## src/rtl/mul_engine_if.sv

```systemverilog
// mul_engine_if: eng_start/eng_done engine handshake bundle.
//   master (controller): drives eng_start, a, b; observes busy, eng_done, product
//   slave  (engine)    : observes eng_start, a, b; drives busy, eng_done, product
interface mul_engine_if #(
  parameter int unsigned W = 8
);
  logic             eng_start;
  logic [W-1:0]     a;
  logic [W-1:0]     b;
  logic             busy;
  logic             eng_done;
  logic [2*W-1:0]   product;

  modport master (
    output eng_start, a, b,
    input  busy, eng_done, product
  );

  modport slave (
    input  eng_start, a, b,
    output busy, eng_done, product
  );
endinterface

```

## src/rtl/mul_engine.sv

```systemverilog
// mul_engine: iterative shift-add unsigned multiplier, responder side of the
// eng_start/eng_done handshake. Operands latched on the accepting edge, one
// multiplier bit retired per cycle, 2W-bit product presented with a held done.
//   clk  : clock, rising edge
//   rst  : asynchronous active-high reset
//   bus  : mul_engine_if.slave (eng_start, a, b in; busy, eng_done, product out)
// Optional build macro: MUL_EARLY_EXIT_EN -- finish as soon as the remaining
// multiplier bits are all zero instead of always running W cycles.
module mul_engine #(
  parameter int unsigned W = 8
) (
  input  logic        clk,
  input  logic        rst,
  mul_engine_if.slave bus
);

  localparam int unsigned PW = 2 * W;
  localparam int unsigned CW = $clog2(W) + 1;

  typedef enum logic [1:0] {
    S_IDLE = 2'd0,
    S_RUN  = 2'd1,
    S_DONE = 2'd2
  } state_e;

  state_e          state_q, state_d;
  logic [PW-1:0]   acc_q, acc_d;
  logic [PW-1:0]   mcand_q, mcand_d;
  logic [W-1:0]    mplier_q, mplier_d;
  logic [CW-1:0]   cnt_q, cnt_d;
  logic            done_q, done_d;
  logic [PW-1:0]   product_q, product_d;

  logic [PW-1:0]   acc_sum_c;
  logic            finish_c;

  // State and datapath registers
  always_ff @(posedge clk or posedge rst) begin
    if (rst) begin
      state_q   <= S_IDLE;
      acc_q     <= '0;
      mcand_q   <= '0;
      mplier_q  <= '0;
      cnt_q     <= '0;
      done_q    <= 1'b0;
      product_q <= '0;
    end else begin
      state_q   <= state_d;
      acc_q     <= acc_d;
      mcand_q   <= mcand_d;
      mplier_q  <= mplier_d;
      cnt_q     <= cnt_d;
      done_q    <= done_d;
      product_q <= product_d;
    end
  end

  // Next-state and datapath update
  always_comb begin
    state_d   = state_q;
    acc_d     = acc_q;
    mcand_d   = mcand_q;
    mplier_d  = mplier_q;
    cnt_d     = cnt_q;
    done_d    = done_q;
    product_d = product_q;
    acc_sum_c = mplier_q[0] ? (acc_q + mcand_q) : acc_q;
    finish_c  = 1'b0;

    case (state_q)
      S_IDLE, S_DONE: begin
        // Accepting from DONE clears done on the same edge: no stale done.
        if (bus.eng_start) begin
          acc_d    = '0;
          mcand_d  = {{W{1'b0}}, bus.a};
          mplier_d = bus.b;
          cnt_d    = '0;
          done_d   = 1'b0;
          state_d  = S_RUN;
        end
      end
      S_RUN: begin
        acc_d    = acc_sum_c;
        mcand_d  = mcand_q << 1;
        mplier_d = mplier_q >> 1;
        cnt_d    = cnt_q + CW'(1);
`ifdef MUL_EARLY_EXIT_EN
        finish_c = (cnt_d == CW'(W)) || (mplier_d == '0);
`else
        finish_c = (cnt_d == CW'(W));
`endif
        if (finish_c) begin
          product_d = acc_sum_c;
          done_d    = 1'b1;
          state_d   = S_DONE;
        end
      end
      default: begin
        state_d = S_IDLE;
      end
    endcase
  end

  assign bus.busy     = (state_q == S_RUN);
  assign bus.eng_done = done_q;
  assign bus.product  = product_q;

endmodule

```

## src/flat_wrapper.sv

```systemverilog
// flat-port wrapper written by rule: the top's interface ports become plain ports
module mul_engine_flat 
#(
  parameter int unsigned W = 8
)
  (clk, rst, bus_eng_start, bus_a, bus_b, bus_busy, bus_eng_done, bus_product);
  mul_engine_if #(.W(W)) bus_i ();
  input  logic clk;
  input  logic rst;
  input wire logic [$bits(bus_i.eng_start)-1:0] bus_eng_start;
  input wire logic [$bits(bus_i.a)-1:0] bus_a;
  input wire logic [$bits(bus_i.b)-1:0] bus_b;
  output wire logic [$bits(bus_i.busy)-1:0] bus_busy;
  output wire logic [$bits(bus_i.eng_done)-1:0] bus_eng_done;
  output wire logic [$bits(bus_i.product)-1:0] bus_product;
  assign bus_i.eng_start = bus_eng_start;
  assign bus_i.a = bus_a;
  assign bus_i.b = bus_b;
  assign bus_busy = bus_i.busy;
  assign bus_eng_done = bus_i.eng_done;
  assign bus_product = bus_i.product;
  mul_engine #(.W(W)) u_core (.clk(clk), .rst(rst), .bus(bus_i));
endmodule
```

## config.mk

```make
export PLATFORM = asap7
export DESIGN_NAME = mul_engine_flat
export DESIGN_NICKNAME = d
export VERILOG_FILES = /design/src/rtl/mul_engine_if.sv /design/src/rtl/mul_engine.sv /design/src/flat_wrapper.sv
export SDC_FILE = /design/constraint.sdc
export NUM_CORES = 1
export LEC_CHECK = 0
export BUFFER_PORTS_ARGS = -buffer_cell BUFx3_ASAP7_75t_R
export CAP_MARGIN = 25
export CELL_PAD_IN_SITES_DETAIL_PLACEMENT = 0
export CELL_PAD_IN_SITES_GLOBAL_PLACEMENT = 1
export CORE_MARGIN = 2
export CORE_UTILIZATION = 54
export CORNER = BC
export CTS_BUF_LIST = BUFx4_ASAP7_75t_R
export DETAILED_ROUTE_END_ITERATION = 16
export PLACE_DENSITY = 0.92
export SLEW_MARGIN = 20
export SYNTH_ARGS = -nofsm -noshare
export SYNTH_HDL_FRONTEND = slang
export SYNTH_SLANG_ARGS = --single-unit
```

## constraint.sdc

```tcl
# times in ps, capacitances in fF
create_clock -name clk -period 710 [get_ports clk]
set_input_delay 0 -clock clk [delete_from_list [all_inputs] [get_ports clk]]
set_output_delay 0 -clock clk [all_outputs]
set_load 2 [all_outputs]
```

## asap7_excerpts/config.mk

```make
# From asap7/config.mk (excerpt)
# The design's config.mk overrides what is set with ?=.
export DONT_USE_CELLS          = *x1p*_ASAP7* *xp*_ASAP7*
export DONT_USE_CELLS          += SDF* ICG*
export PLACE_DENSITY ?= 0.60
export MIN_ROUTING_LAYER       ?= M2
export MIN_CLK_ROUTING_LAYER   ?= M4
export MAX_ROUTING_LAYER       ?= M7
```

## asap7_excerpts/tech.lef

```lef
# From asap7/lef/asap7_tech_1x_201209.lef (excerpt)
LAYER M1
  TYPE ROUTING ;
  DIRECTION VERTICAL ;
  PITCH 0.036 ;
  WIDTH 0.018 ;
END M1
LAYER M2
  TYPE ROUTING ;
  DIRECTION HORIZONTAL ;
  WIDTH 0.018 ;
  PITCH 0.045 0.036 ;
END M2
LAYER M3
  TYPE ROUTING ;
  DIRECTION VERTICAL ;
  PITCH 0.036 ;
  WIDTH 0.018 ;
END M3
LAYER M4
  TYPE ROUTING ;
  DIRECTION HORIZONTAL ;
  PITCH 0.048 ;
  WIDTH 0.024 ;
END M4
LAYER M5
  TYPE ROUTING ;
  DIRECTION VERTICAL ;
  PITCH 0.048 ;
  WIDTH 0.024 ;
END M5
LAYER M6
  TYPE ROUTING ;
  DIRECTION HORIZONTAL ;
  PITCH 0.064 ;
  WIDTH 0.032 ;
END M6
LAYER M7
  TYPE ROUTING ;
  DIRECTION VERTICAL ;
  PITCH 0.064 ;
  WIDTH 0.032 ;
  TYPE ROUTING ;
  DIRECTION VERTICAL ;
END M7
# From asap7/lef/asap7sc7p5t_28_R_1x_220121a.lef (excerpt)
SITE asap7sc7p5t
  CLASS CORE ;
  SIZE 0.054 BY 0.270 ;
END asap7sc7p5t
```

## asap7_excerpts/setRC.tcl

```tcl
# From asap7/setRC.tcl (excerpt)
# Resistance in kohm and capacitance in fF, per um of wire. Final timing uses extracted values instead.
set_layer_rc -layer M2 -resistance 4.62311E-02 -capacitance 1.84542E-01
set_layer_rc -layer M3 -resistance 3.63251E-02 -capacitance 1.53955E-01
set_layer_rc -layer M4 -resistance 2.03083E-02 -capacitance 1.89434E-01
set_layer_rc -layer M5 -resistance 1.93005E-02 -capacitance 1.71593E-01
set_layer_rc -layer M6 -resistance 1.18619E-02 -capacitance 1.76146E-01
set_layer_rc -layer M7 -resistance 1.25311E-02 -capacitance 1.47030E-01
set_wire_rc -signal -resistance 3.23151E-02 -capacitance 1.73323E-01
set_wire_rc -clock -resistance 5.13971E-02 -capacitance 1.44549E-01
```

## asap7_excerpts/cells.lib

```liberty
/* An excerpt, not the whole library; the values are those that the flow read. It holds, for a
   selection of cell families, the type with the most instances after synthesis of the first run.
   Some cells of the worst setup path after synthesis of the first run are included. Some of that
   path's arcs have their delay table, with only the index points near the path's slews and loads.
   Of an arc's conditions, only those that set its delay on the path are kept. Further tables are
   examples, with their first few index points only. Units and nominal conditions, the same in each
   file, are given once. Other cells, attributes and tables are omitted. */
/* asap7/lib/NLDM/asap7sc7p5t_AO_RVT_FF_nldm_211120.lib.gz */
library (asap7sc7p5t_AO_RVT_FF_nldm_211120) {
  delay_model : table_lookup;
  capacitive_load_unit (1,ff);
  leakage_power_unit : "1pW";
  time_unit : "1ps";
  voltage_unit : "1V";
  nom_temperature : 0;
  nom_voltage : 0.77;
  operating_conditions (PVT_0P77V_0C) {
    process : 1;
    temperature : 0;
    voltage : 0.77;
  }
  lu_table_template (delay_template_7x7_x1) {
    variable_1 : input_net_transition;
    variable_2 : total_output_net_capacitance;
  }
  cell (AO21x1_ASAP7_75t_R) {
    area : 0.08748;
    leakage_power () {
      value : 82.0151;
    }
    pin (Y) {
      direction : output;
      function : "(A1 * A2) + (B)";
      timing () {
        related_pin : "A2";
        timing_sense : positive_unate;
        timing_type : combinational;
        cell_rise (delay_template_7x7_x1) {
          index_1 ("10, 20");
          index_2 ("0.72, 1.44");
          values ( \
            "13.773, 16.0403", \
            "15.9433, 18.2661" \
          );
        }
      }
    }
    pin (A1) {
      direction : input;
      capacitance : 0.620008;
    }
    pin (A2) {
      direction : input;
      capacitance : 0.634173;
    }
    pin (B) {
      direction : input;
      capacitance : 0.634463;
    }
  }
}
/* asap7/lib/NLDM/asap7sc7p5t_INVBUF_RVT_FF_nldm_220122.lib.gz */
library (asap7sc7p5t_INVBUF_RVT_FF_nldm_211120) {
  cell (INVx1_ASAP7_75t_R) {
    area : 0.04374;
    leakage_power () {
      value : 32.6162;
    }
    pin (Y) {
      direction : output;
      function : "!A";
    }
    pin (A) {
      direction : input;
      capacitance : 0.683716;
    }
  }
}
/* asap7/lib/NLDM/asap7sc7p5t_SIMPLE_RVT_FF_nldm_211120.lib.gz */
library (asap7sc7p5t_SIMPLE_RVT_FF_nldm_250407) {
  lu_table_template (delay_template_7x7) {
    variable_1 : input_net_transition;
    variable_2 : total_output_net_capacitance;
  }
  cell (AND2x2_ASAP7_75t_R) {
    area : 0.08748;
    pin (Y) {
      direction : output;
      function : "(A * B)";
      timing () {
        related_pin : "B";
        timing_sense : positive_unate;
        timing_type : combinational;
        cell_rise (delay_template_7x7) {
          index_1 ("5, 10");
          index_2 ("2.88, 5.76, 11.52");
          values ( \
            "17.064, 21.3821, 29.3052", \
            "18.5079, 22.8394, 30.7643" \
          );
        }
      }
    }
    pin (A) {
      direction : input;
      capacitance : 0.565527;
    }
    pin (B) {
      direction : input;
      capacitance : 0.577011;
    }
  }
  cell (FAx1_ASAP7_75t_R) {
    area : 0.20412;
    pin (CON) {
      direction : output;
      function : "(!A * !B) + (!A * !CI) + (!B * !CI)";
      timing () {
        related_pin : "B";
        timing_sense : negative_unate;
        timing_type : combinational;
        when : "(A * !CI)";
        cell_fall (delay_template_7x7) {
          index_1 ("20, 40, 80");
          index_2 ("1.44, 2.88");
          values ( \
            "19.5495, 25.5166", \
            "24.6017, 31.4497", \
            "31.0732, 40.0173" \
          );
        }
      }
    }
    pin (SN) {
      direction : output;
      function : "(A * B * !CI) + (A * !B * CI) + (!A * B * CI) + (!A * !B * !CI)";
    }
    pin (A) {
      direction : input;
      capacitance : 2.04328;
    }
    pin (B) {
      direction : input;
      capacitance : 2.24198;
    }
    pin (CI) {
      direction : input;
      capacitance : 1.65129;
    }
  }
  cell (NAND2x1_ASAP7_75t_R) {
    area : 0.08748;
    cell_leakage_power : 73.0228;
    leakage_power () {
      value : 73.0228;
    }
    pin (Y) {
      direction : output;
      function : "(!A) + (!B)";
    }
    pin (A) {
      direction : input;
      capacitance : 1.07898;
    }
    pin (B) {
      direction : input;
      capacitance : 1.08055;
    }
  }
  cell (XOR2x2_ASAP7_75t_R) {
    area : 0.16038;
    pin (Y) {
      direction : output;
      function : "(A * !B) + (!A * B)";
      timing () {
        related_pin : "B";
        timing_sense : non_unate;
        timing_type : combinational;
        cell_rise (delay_template_7x7) {
          index_1 ("5, 10, 20");
          index_2 ("1.44, 2.88, 5.76");
          values ( \
            "23.7563, 26.3745, 30.8549", \
            "25.3921, 28.0178, 32.4869", \
            "28.3523, 30.9757, 35.4471" \
          );
        }
      }
    }
    pin (A) {
      direction : input;
      capacitance : 0.995826;
    }
    pin (B) {
      direction : input;
      capacitance : 1.08174;
    }
  }
}
/* asap7/lib/NLDM/asap7sc7p5t_SEQ_RVT_FF_nldm_220123.lib */
library (asap7sc7p5t_SEQ_RVT_FF_nldm_220123) {
  power_lut_template (passive_power_template_7x1) {
    variable_1 : input_transition_time;
  }
  cell (DFFASRHQNx1_ASAP7_75t_R) {
    area : 0.37908;
    leakage_power () {
      value : 190.671;
    }
    pin (QN) {
      direction : output;
      function : "IQN";
    }
    pin (CLK) {
      direction : input;
      capacitance : 0.503152;
      internal_power () {
        when : "(!D * !RESETN * !SETN * !QN)";
        rise_power (passive_power_template_7x1) {
          index_1 ("5, 10");
          values ( \
            "0.3345, 0.32966" \
          );
        }
      }
    }
    pin (D) {
      direction : input;
      capacitance : 0.623429;
    }
    pin (RESETN) {
      direction : input;
      capacitance : 0.802909;
    }
    pin (SETN) {
      direction : input;
      capacitance : 1.16446;
    }
    ff (IQN,IQNN) {
      clear : "!SETN";
      clocked_on : "CLK";
      next_state : "!D";
      preset : "!RESETN";
    }
  }
}
```

======== Cells and area after synthesis of the first run, for the excerpt's cell types ========
cells by type
  library cell      count  total area (um2)
  DFFASRHQNx1       63     23.882
  INVx1             48     2.100
  AO21x1            39     3.412
  NAND2x1           23     2.012
  AND2x2            22     1.925
  XOR2x2            15     2.406
  FAx1              1      0.204
  other types (32)  197    22.643
  all cells         408    58.582

======== Slew, load and delay along the worst setup path after synthesis of the first run ========
OpenSTA, ideal clock, no wires.
launch
  path kind ............................... reg2reg
  clock arrival at the launching flip-flop .. 0.0 ps
arc by arc
  library cell  arc        transitions   slew at the input (ps)  load capacitance (fF)  arc delay (ps)
  DFFASRHQNx1   CLK to QN  rise to fall  0.0                     2.92                   45.3
  INVx1         A to Y     fall to rise  27.0                    2.81                   17.7
  FAx1          B to CON   rise to fall  22.8                    2.15                   23.3
  MAJx2         C to Y     fall to fall  31.5                    1.08                   24.9
  MAJx2         C to Y     fall to fall  8.7                     2.19                   21.8
  OR3x1         A to Y     fall to fall  11.4                    1.17                   21.2
  AND2x2        A to Y     fall to fall  10.8                    1.08                   16.2
  XOR2x2        B to Y     fall to rise  6.4                     0.58                   22.7
  AND2x2        B to Y     rise to rise  6.5                     3.41                   18.3
  XNOR2x1       B to Y     rise to rise  14.4                    0.63                   15.8
  AO21x1        A2 to Y    rise to rise  13.3                    0.62                   14.2
at the end point
  arrival time ............................ 241.4 ps
  data required time ...................... 695.2 ps
  path slack .............................. 453.9 ps

==> results.tsv, run 1 <==
metric	value	unit
Crit path top cell by count	INVx1	
post-synthesis compound-gate area fraction	0.226	
core area	103	um2
die height	14.4	um
clk_skew	2.74	ps
hpwl dp	793	um
post-route ant nets	0	
setup TNS	0	ps
FF+latch area	23.9	um2
maximum fanout along the worst path	22	
failing checks	hold timing	
Setup Viol. Count Final	0	
Initial DRC Count	118	
CP endpoint kind	register	
number of global-route vias before repair	3850	
Slew HR	0.285	
Pleak	36.0	nW
post-synthesis cell count	408	
Overflow after GRT	0	
I/O Buffers	36	
Cell variety after synth	39	
register area share after synthesis	0.408	
VDD IR max	4.06	mV
PwrDens	13400	nW/um2
share of post-route cells with drive strength above 1	0.395	
CP Data Arrival Time	461	ps
GRT M3 Usage	0.137	
Die X-Extent	14.4	um
Inst Count DP	551	
Cell Rows	37	
M2 GRT Util	0.162	
Worst Tran Pin Value	229	ps
Crit Reg-Reg Startpoint	u_core.state_q[0]	
syn avg cell area	0.144	um2
FF-to-FF End	u_core.mcand_q[0]	
CP top delay family	simple AND/OR/NAND/NOR gates	
diode count	0	
crit-path max cell delay	98	ps
crit path launch type	register	
Worst-path clk slew	17	ps
clock tree buffer depth	2	
Tmin final	426	ps
cts repair resizes	0	
Slew Limit Fails	0	
period utilization	0.600	
wl on M2	442	um
Post-Syn Area	58.6	um2
Yosys reg bits	63	
CTS H-tree depth	3	
Layout area overhead	18.6	%
CTS buffer count	9	
status	complete, but fails checks	
Nets	559	
first-pass iteration count of the detailed router	4	
worst setup path class	reg -> reg	
final wirelength	1170	um
fillcell total	531	
CP max-delay cell	NAND2x1	
All-Layer GR Usage	0.0691	
Starting Density	0.569	
CP Cell Sequence	INVx1 -> NAND2x1 -> INVx1 -> NOR2x1 -> AO32x1 -> BUFx2	
max_cap viols	0	
main combinational cell family by area after synthesis	compound AO/OA/AOI/OAI gates	
largest net degree at the start of global routing	64	
routed vias/inst	6.73	
first-pass GRT wire length	1920	um
worst hold-check path type	in -> async	
M3 WL	572	um
GR Util M4	0.0225	
GR peak layer	M2	
gpl congestion	0.564	
cts hold-fix bufs	51	
Hold Fails Final Rpt	11	
DRC violations left	0	
R2R setup slack	284	ps
crit path launch	u_core.state_q[0]	
XOR/XNOR Fraction of Synth Area	0.108	
routed len/inst	1.89	um
TritonCTS clock tree	done	
synth warn	1	
Multi-input gate area	30.2	um2
die area	208	um2
M4 Routed Length	127	um
RSZ-0062 raised after global routing	no	
FF-to-FF path depth	6	
clock sink count	63	
CTS root buffer	BUFx4	
post-synthesis simple-gate area fraction	0.147	
WP buf/inv	3	
IO Count	37	
Non-Filler Instances	618	
Adder-Cell Fraction of Synth Area	0.0348	
Post-CTS Setup Inserts	0	
hold slack	-12.6	ps
Critical Path RT	745	ps
fmax	2350	MHz
Vias	4160	
worst skew pair latency	46	ps
sequential cells by signal, indices dropped and copies added (netlist names):
| name | count |
|---|---|
| u_core.mplier_q | 8 |
| u_core.bus.product | 16 |
| u_core.mcand_q | 16 |
| u_core.bus.eng_done | 1 |
| u_core.state_q | 2 |
| u_core.acc_q | 16 |
| u_core.cnt_q | 4 |
cell families after synthesis:
group                      after synthesis
adders and majority gates               15
DFF                                     63
buffers and inverters                   77
AOI/OAI and AO/OA                      117
other                                    1
and+or+nand+nor                         96
xor gates and xnor gates                39
layout by cell type (no fill, tap or decap), drive strengths merged, types with 17 or more instances in the layout:
cell type and instances:
AND2 22, AO21 40, AO32 18, BUF 97
DFFASRHQN 63, INV 54, NAND2 23, OA21 17
TIEHI 63, XNOR2 23
power breakdown:
group	total, mW	leakage, nW	internal (mW)	switching (mW)
clock	0.0914	1.09	0.0380	0.0534
sequential	0.286	6.97	0.206	0.0804
combinational	0.555	27.9	0.299	0.256
worst max path at each step:
stage                                  to  cells after the start
global placement          u_core.cnt_q[1]                      6
finish                  u_core.mcand_q[0]                      6
CTS                    u_core.mplier_q[7]                      6
floorplan           u_core.bus.product[8]                     10
global route            u_core.mcand_q[0]                      6
detailed placement        u_core.cnt_q[1]                      6
synthesized netlist by cell type (all sizes together):
master / instances / area (um2)
AO221: 1 / 0.146
AO32: 18 / 2.10
XNOR2: 23 / 3.76
AO21: 40 / 3.51
BUF: 29 / 2.32
OA31: 1 / 0.219
AND5: 1 / 0.117
TIEHI: 1 / 0.0437
OA222: 1 / 0.175
OA21: 17 / 1.74
FA: 1 / 0.204
AND4: 1 / 0.117
NAND2: 23 / 2.01
AND3: 11 / 0.962
NAND3: 2 / 0.321
OA221: 2 / 0.467
XOR2: 16 / 2.58
AOI211: 1 / 0.175
DFFASRHQN: 63 / 23.9
OAI21: 15 / 1.75
OR4: 1 / 0.102
OR2: 14 / 1.22
OAI22: 13 / 1.90
AO31: 1 / 0.233
AOI21: 4 / 0.467
NOR2: 11 / 0.962
MAJ: 14 / 1.84
OR3: 10 / 0.889
INV: 48 / 2.10
OA211: 3 / 0.350
AND2: 22 / 1.92
per-stage QoR:
step	worst slack [ps]	hold WS, ps	utilization	cell area [um2]	power [mW]
6_report	284	-12.6	0.675	69.5	0.933
5_1_grt	276	2.26	0.675	69.5	0.966
4_1_cts	296	0.815	0.675	69.5	0.932
3_5_place_dp	308	16.7	0.624	64.3	0.820
3_3_place_gp	312	16.4	0.624	64.3	0.813
2_1_floorplan	454	4.57	-	61.3	0.761
layer usage:
layer / vias up / share of wire
M7: - / 0
M6: 0 / 0
M5: 0 / 0.021
M4: 31 / 0.11
M3: 258 / 0.49
M2: 2308 / 0.38
M1: 1563 / -
layout make-up:
type	count	share of cell area
Timing Repair Buffer	87	0.0988
Inverter	48	0.0304
Clock inverter	6	0.00671
Sequential cell	63	0.344
Multi-Input combinational cell	267	0.435
Tie cell	63	0.0396
Clock buffer	10	0.0147
Tap cell	74	0.0310
No activity file was read; power rests on OpenSTA's default activity.
==> run 2, diff against run 1 <==
Settings changed: ABC_AREA set to 1, CORE_UTILIZATION 54 to 45, PLACE_DENSITY 0.92 to 0.82.
Clock period 710 ps to 350 ps, I/O delays scaled along.
==> results.tsv, run 2 <==
metric	value	unit	change
fillcell total	722		was 531
Layout area overhead	18.6	%	about the same
RSZ-0062 raised after global routing	no		unchanged
CTS root buffer	BUFx4		unchanged
R2R setup slack	113	ps	was 284 ps
setup TNS	0	ps	unchanged
count leader, synth	INVx1		was DFFASRHQNx1
die height	16.0	um	was 14.4 um
FF-to-FF path depth	10		was 6
total power	2.18	mW	was 0.933 mW
first-pass GRT wire length	2100	um	was 1920 um
crit path launch	u_core.acc_q[1]		was u_core.state_q[0]
TritonCTS clock tree	done		unchanged
M4 Routed Length	105	um	was 127 um
Worst-path clk slew	19	ps	was 17 ps
VDD IR max	6.55	mV	was 4.06 mV
gpl congestion	0.581		was 0.564
routed len/inst	1.85	um	was 1.89 um
Post-Syn Area	64.4	um2	was 58.6 um2
Cell Rows	43		was 37
DRC violations left	0		unchanged
Overflow after GRT	0		unchanged
clock sink count	63		unchanged
commonest cells in the netlist	71 x INVx1, 63 x DFFASRHQNx1, 51 x NOR2x1, 44 x OAI21x1, 39 x NAND2x1		was 63 x DFFASRHQNx1, 48 x INVx1, 39 x AO21x1, 23 x NAND2x1
commonest non-fill, non-tap cells in the layout	70 x INVx1, 63 x DFFASRHQNx1, 63 x TIEHIx1, 55 x BUFx2, 51 x NOR2x1		was 63 x DFFASRHQNx1, 63 x TIEHIx1, 51 x BUFx2, 47 x INVx1, 39 x AO21x1
IO Count	37		unchanged
GRT M3 Usage	0.120		was 0.137
clock tree buffer depth	2		unchanged
post-route ant nets	0		unchanged
CP Data Arrival Time	271	ps	was 461 ps
Setup Viol. Count Final	0		unchanged
Tmin final	237	ps	was 426 ps
PwrDens	28500	nW/um2	was 13400 nW/um2
ys flop type	DFFASRHQNx1		unchanged
syn avg cell area	0.137	um2	was 0.144 um2
maximum fanout along the worst path	5		was 22
Post-CTS Setup Inserts	0		unchanged
die area	255	um2	was 208 um2
CTS buffer count	9		unchanged
period utilization	0.678		was 0.600
first-pass iteration count of the detailed router	2		was 4
Yosys reg bits	63		unchanged
Worst Tran Pin Value	209	ps	was 229 ps
core area	138	um2	was 103 um2
share of post-route cells with drive strength above 1	0.284		was 0.395
asr flop ratio synth	1.00		unchanged
Synth top area share	0.371		was 0.408
clk_skew	4.59	ps	was 2.74 ps
max_cap viols	0		unchanged
Cell variety after synth	32		was 39
worst skew pair latency	49	ps	was 46 ps
largest net degree at the start of global routing	64		unchanged
synth top area cells	DFFASRHQNx1 37%, OAI21x1 8.0%, NOR2x1 6.9%, AOI21x1 6.2%, NAND2x1 5.3%		was DFFASRHQNx1 41%, AO21x1 5.8%, XNOR2x2 4.9%, XOR2x2 4.1%, AO32x1 3.6%
GR Util M4	0.0139		was 0.0225
Pleak	37.5	nW	was 36.0 nW
fmax	4210	MHz	was 2350 MHz
M3 WL	627	um	was 572 um
number of global-route vias before repair	4137		was 3850
wl on M2	532	um	was 442 um
I/O Buffers	36		unchanged
GR peak layer	M2		unchanged
worst hold-check path type	in -> reg		was in -> async
CTS H-tree depth	3		unchanged
CP endpoint kind	register		unchanged
Vias	4678		was 4160
Die X-Extent	16.0	um	was 14.4 um
routed vias/inst	6.63		was 6.73
All-Layer GR Usage	0.0623		was 0.0691
post-synthesis cell count	470		was 408
status	completed		was complete, but fails checks
crit path launch type	register		unchanged
Starting Density	0.467		was 0.569
most common cell after layout, fill and taps aside	INVx1		
final wirelength	1300	um	was 1170 um
synth warn	1		unchanged
Crit Reg-Reg Startpoint	u_core.acc_q[1]		was u_core.state_q[0]
Initial DRC Count	105		was 118
diode count	0		unchanged
hpwl dp	988	um	was 793 um
Yosys top cell by area	DFFASRHQNx1		unchanged
Slew Limit Fails	0		unchanged
Slew HR	0.347		was 0.285
FF-to-FF End	u_core.bus.product[14]		was u_core.mcand_q[0]
Hold Fails Final Rpt	0		was 11
CP Capture Point	u_core.bus.product[14]		was u_core.mcand_q[0]
M2 GRT Util	0.150		was 0.162
Critical Path RT	384	ps	was 745 ps
FF+latch area	23.9	um2	unchanged
register area share after synthesis	0.371		was 0.408
Nets	635		was 559
Multi-input gate area	34.9	um2	was 30.2 um2
worst setup path class	reg -> reg		unchanged
-- run 2: through the flow --
step	util	cell area (um2)	std cells	setup WS [ps]	hold WS [ps]
3_5_place_dp	0.514	70.9	635	113	16.5
2_1_floorplan	-	67.1	532	134	5.36
6_report	0.554	76.4	706	113	8.09
4_1_cts	0.553	76.3	705	110	1.44
3_3_place_gp	0.514	70.9	635	115	16.2
5_1_grt	0.554	76.4	706	100	7.23
-- run 2: worst min path at each step --
stage | startpoint | cells after the start | endpoint
floorplan | bus_a[0] | 1 | u_core.mcand_q[0]
global placement | bus_a[0] | 2 | u_core.mcand_q[0]
detailed placement | bus_a[0] | 2 | u_core.mcand_q[0]
CTS | bus_b[7] | 5 | u_core.mplier_q[7]
global route | bus_a[4] | 6 | u_core.mcand_q[4]
finish | bus_a[4] | 6 | u_core.mcand_q[4]
-- run 2: report_power, final --
group	leakage [nW]	switching [mW]	internal, mW	total, mW
clock	1.11	0.113	0.0731	0.186
combinational	29.4	0.807	0.603	1.41
sequential	7.07	0.149	0.435	0.584
-- run 2: kinds of logic (layout without fill, tap and decap cells) --
family,count (synthesis),after routing,synth area share
AOI/OAI and AO/OA,143,143,0.261
other,1,63,0.000679
DFF,63,63,0.371
buffers and inverters,97,185,0.0867
and+or+nand+nor,130,130,0.192
adders and majority gates,4,4,0.00928
xor gates and xnor gates,32,32,0.0801
-- run 2: what timing repair did --
item | CTS | global route
endpoints found under the hold margin | 21 | 1
hold buffers | 54 | 1
gates resized for setup | 0 | 0
-- run 2: layout make-up --
class,instances,share of cell area
Timing Repair Buffer,97,0.101
Clock inverter,7,0.00763
Inverter,72,0.0416
Tie cell,63,0.0361
Clock buffer,9,0.0120
Tap cell,86,0.0328
Multi-Input combinational cell,309,0.457
Sequential cell,63,0.313
-- run 2: critical path, cell delays in order (launching register included) --
cell	delay [ps]
DFFASRHQNx1	52
INVx1	26
FAx1	32
INVx1	17
NAND3x1	21
AOI21x1	18
NAND2x1	14
NAND3x1	9
NAND2x1	10
AOI21x1	12
AOI21x1	11
-- run 2: routing by layer --
layer / vias up / share of wire
M2: 2632 / 0.41
M4: 38 / 0.081
M1: 1765 / -
M7: - / 0
M5: 0 / 0.030
M6: 0 / 0
M3: 243 / 0.48
==> run 3, diff against run 2 <==
Settings changed: ABC_AREA 1 to 0, CORE_UTILIZATION 45 to 50, PLACE_DENSITY 0.82 to 0.86.
Clock period 350 ps to 240 ps, I/O delays scaled along.
==> results.tsv, run 3 (same netlist as run 1, synthesis figures left out) <==
metric	value	unit	change
gpl congestion	0.572		was 0.581
routed vias/inst	6.54		was 6.63
Layout area overhead	27.5	%	was 18.6%
DRC violations left	0		unchanged
commonest non-fill, non-tap cells in the layout	84 x BUFx3, 63 x DFFASRHQNx1, 63 x TIEHIx1, 56 x BUFx2, 45 x INVx1		was 70 x INVx1, 63 x DFFASRHQNx1, 63 x TIEHIx1, 55 x BUFx2, 51 x NOR2x1
die height	14.8	um	was 16.0 um
CTS root buffer	BUFx4		unchanged
Critical Path RT	273	ps	was 384 ps
CP endpoint kind	register		unchanged
status	complete, but fails checks		was completed
All-Layer GR Usage	0.0686		was 0.0623
GR Util M4	0.0190		was 0.0139
Hold Fails Final Rpt	0		unchanged
Worst Tran Pin Value	76.8	ps	was 209 ps
worst setup path class	reg -> reg		unchanged
VDD IR max	14.4	mV	was 6.55 mV
CTS buffer count	9		unchanged
TritonCTS clock tree	done		unchanged
Initial DRC Count	75		was 105
pre-CTS WS	-11.4	ps	was 113 ps
M2 GRT Util	0.150		about the same
Hold Path Stages	5		was 6
FF-to-FF path depth	9		was 10
hold slack	2.24	ps	was 8.09 ps
diode count	0		unchanged
share of post-route cells with drive strength above 1	0.458		was 0.284
worst hold-check path type	in -> reg		unchanged
Worst Hold Launch	bus_a[7]		was bus_a[4]
first-pass GRT wire length	2000	um	was 2100 um
Die X-Extent	14.8	um	was 16.0 um
Crit Reg-Reg Startpoint	u_core.acc_q[1]		unchanged
largest net degree at the start of global routing	35		was 64
core area	113	um2	was 138 um2
number of global-route vias before repair	4190		was 4137
GR peak layer	M2		unchanged
IO Count	37		unchanged
I/O Buffers	36		unchanged
post-route ant nets	0		unchanged
Slew HR	0.760		was 0.347
most common cell after layout, fill and taps aside	BUFx3		was INVx1
max_cap viols	0		unchanged
R2R setup slack	-9	ps	was 113 ps
Cell Rows	39		was 43
period utilization	1.04		was 0.678
hpwl dp	877	um	was 988 um
clock tree buffer depth	2		unchanged
Starting Density	0.518		was 0.467
PnR worst setup slack	-8.95	ps	was 113 ps
CTS H-tree depth	3		unchanged
clock sink count	63		unchanged
PwrDens	39400	nW/um2	was 28500 nW/um2
Tmin final	249	ps	was 237 ps
Slew Limit Fails	0		unchanged
FF-to-FF End	u_core.acc_q[13]		was u_core.bus.product[14]
clk_skew	3.14	ps	was 4.59 ps
first-pass iteration count of the detailed router	4		was 2
maximum fanout along the worst path	4		was 5
Worst-path clk slew	16	ps	was 19 ps
crit path launch type	register		unchanged
worst skew pair latency	47	ps	was 49 ps
GRT M3 Usage	0.139		was 0.120
CP Data Arrival Time	282	ps	was 271 ps
Pleak	41.7	nW	was 37.5 nW
Overflow after GRT	0		unchanged
Nets	614		was 635
worst hold path endpoint	u_core.mcand_q[7]		was u_core.mcand_q[4]
Setup Viol. Count Final	15		was 0
fmax	4020	MHz	was 4210 MHz
failing checks	setup timing		
final wirelength	1230	um	was 1300 um
RSZ-0062 raised after global routing	yes		was no
routed len/inst	1.82	um	was 1.85 um
Vias	4422		was 4678
die area	220	um2	was 255 um2
[run 3: how the worst max path moves through the flow]
stage	startpoint	end	slack (ps)	depth (start not counted)
after floorplan	u_core.acc_q[0]	u_core.bus.product[8]	-15	10
after global placement	u_core.mcand_q[1]	u_core.bus.product[8]	-8	10
after detailed placement	u_core.acc_q[1]	u_core.bus.product[8]	-11	10
after CTS	u_core.mcand_q[0]	u_core.bus.product[10]	-10	10
after global routing	u_core.acc_q[0]	u_core.bus.product[10]	-15	10
final	u_core.acc_q[1]	u_core.acc_q[13]	-9	9
[run 3: routing by layer]
metal | vias up | wire length, um
M6 | 0 | 0
M2 | 2423 | 451
M3 | 287 | 619
M1 | 1672 | -
M7 | - | 0
M4 | 40 | 114
M5 | 0 | 45
[run 3: final cells by class]
class	count	area [um2]
tie cells	63	2.76
inverters	48	2.14
clock inverters	4	0.292
multi-input cells	267	30.5
fillers	592	38.5
repair buffers	142	11.7
flip-flops and latches	63	23.9
well taps	78	2.27
clock buffers	11	1.12
[run 3: worst max-delay path, cell delays in order (launching register included)]
cell and delay [ps]:
DFFASRHQNx1 48, BUFx3 19, OA211x2 26, OR3x1 24
OA21x2 21, OAI21x1 13, OA21x2 19, XNOR2x2 26
AND4x2 26, OR3x2 12
[run 3: through the flow]
stage / power, mW / utilization / area [um2] / std cells / setup TNS, ps
floorplan: 2.26 / - / 61.4 / 470 / -85.4
global placement: 2.56 / 0.606 / 68.5 / 600 / -45.4
detailed placement: 2.59 / 0.606 / 68.5 / 600 / -78.4
CTS: 2.92 / 0.657 / 74.4 / 674 / -81.4
global route: 3.04 / 0.660 / 74.7 / 676 / -169
finish: 2.94 / 0.660 / 74.7 / 676 / -72.6
[run 3: where the power goes]
| part | leakage [nW] | internal, mW | switching [mW] | total [mW] |
|---|---|---|---|---|
| sequential | 6.97 | 0.608 | 0.173 | 0.781 |
| clock | 1.03 | 0.116 | 0.144 | 0.261 |
| combinational | 33.7 | 1.02 | 0.880 | 1.90 |
| total | 41.7 | 1.74 | 1.20 | 2.94 |
[run 3: timing repair]
item,CTS,global route
endpoints found under the setup margin,19,23
endpoints found under the hold margin,48,0
setup buffers,3,2
pin swaps,23,7
resized for setup,3,2
hold buffers,56,0
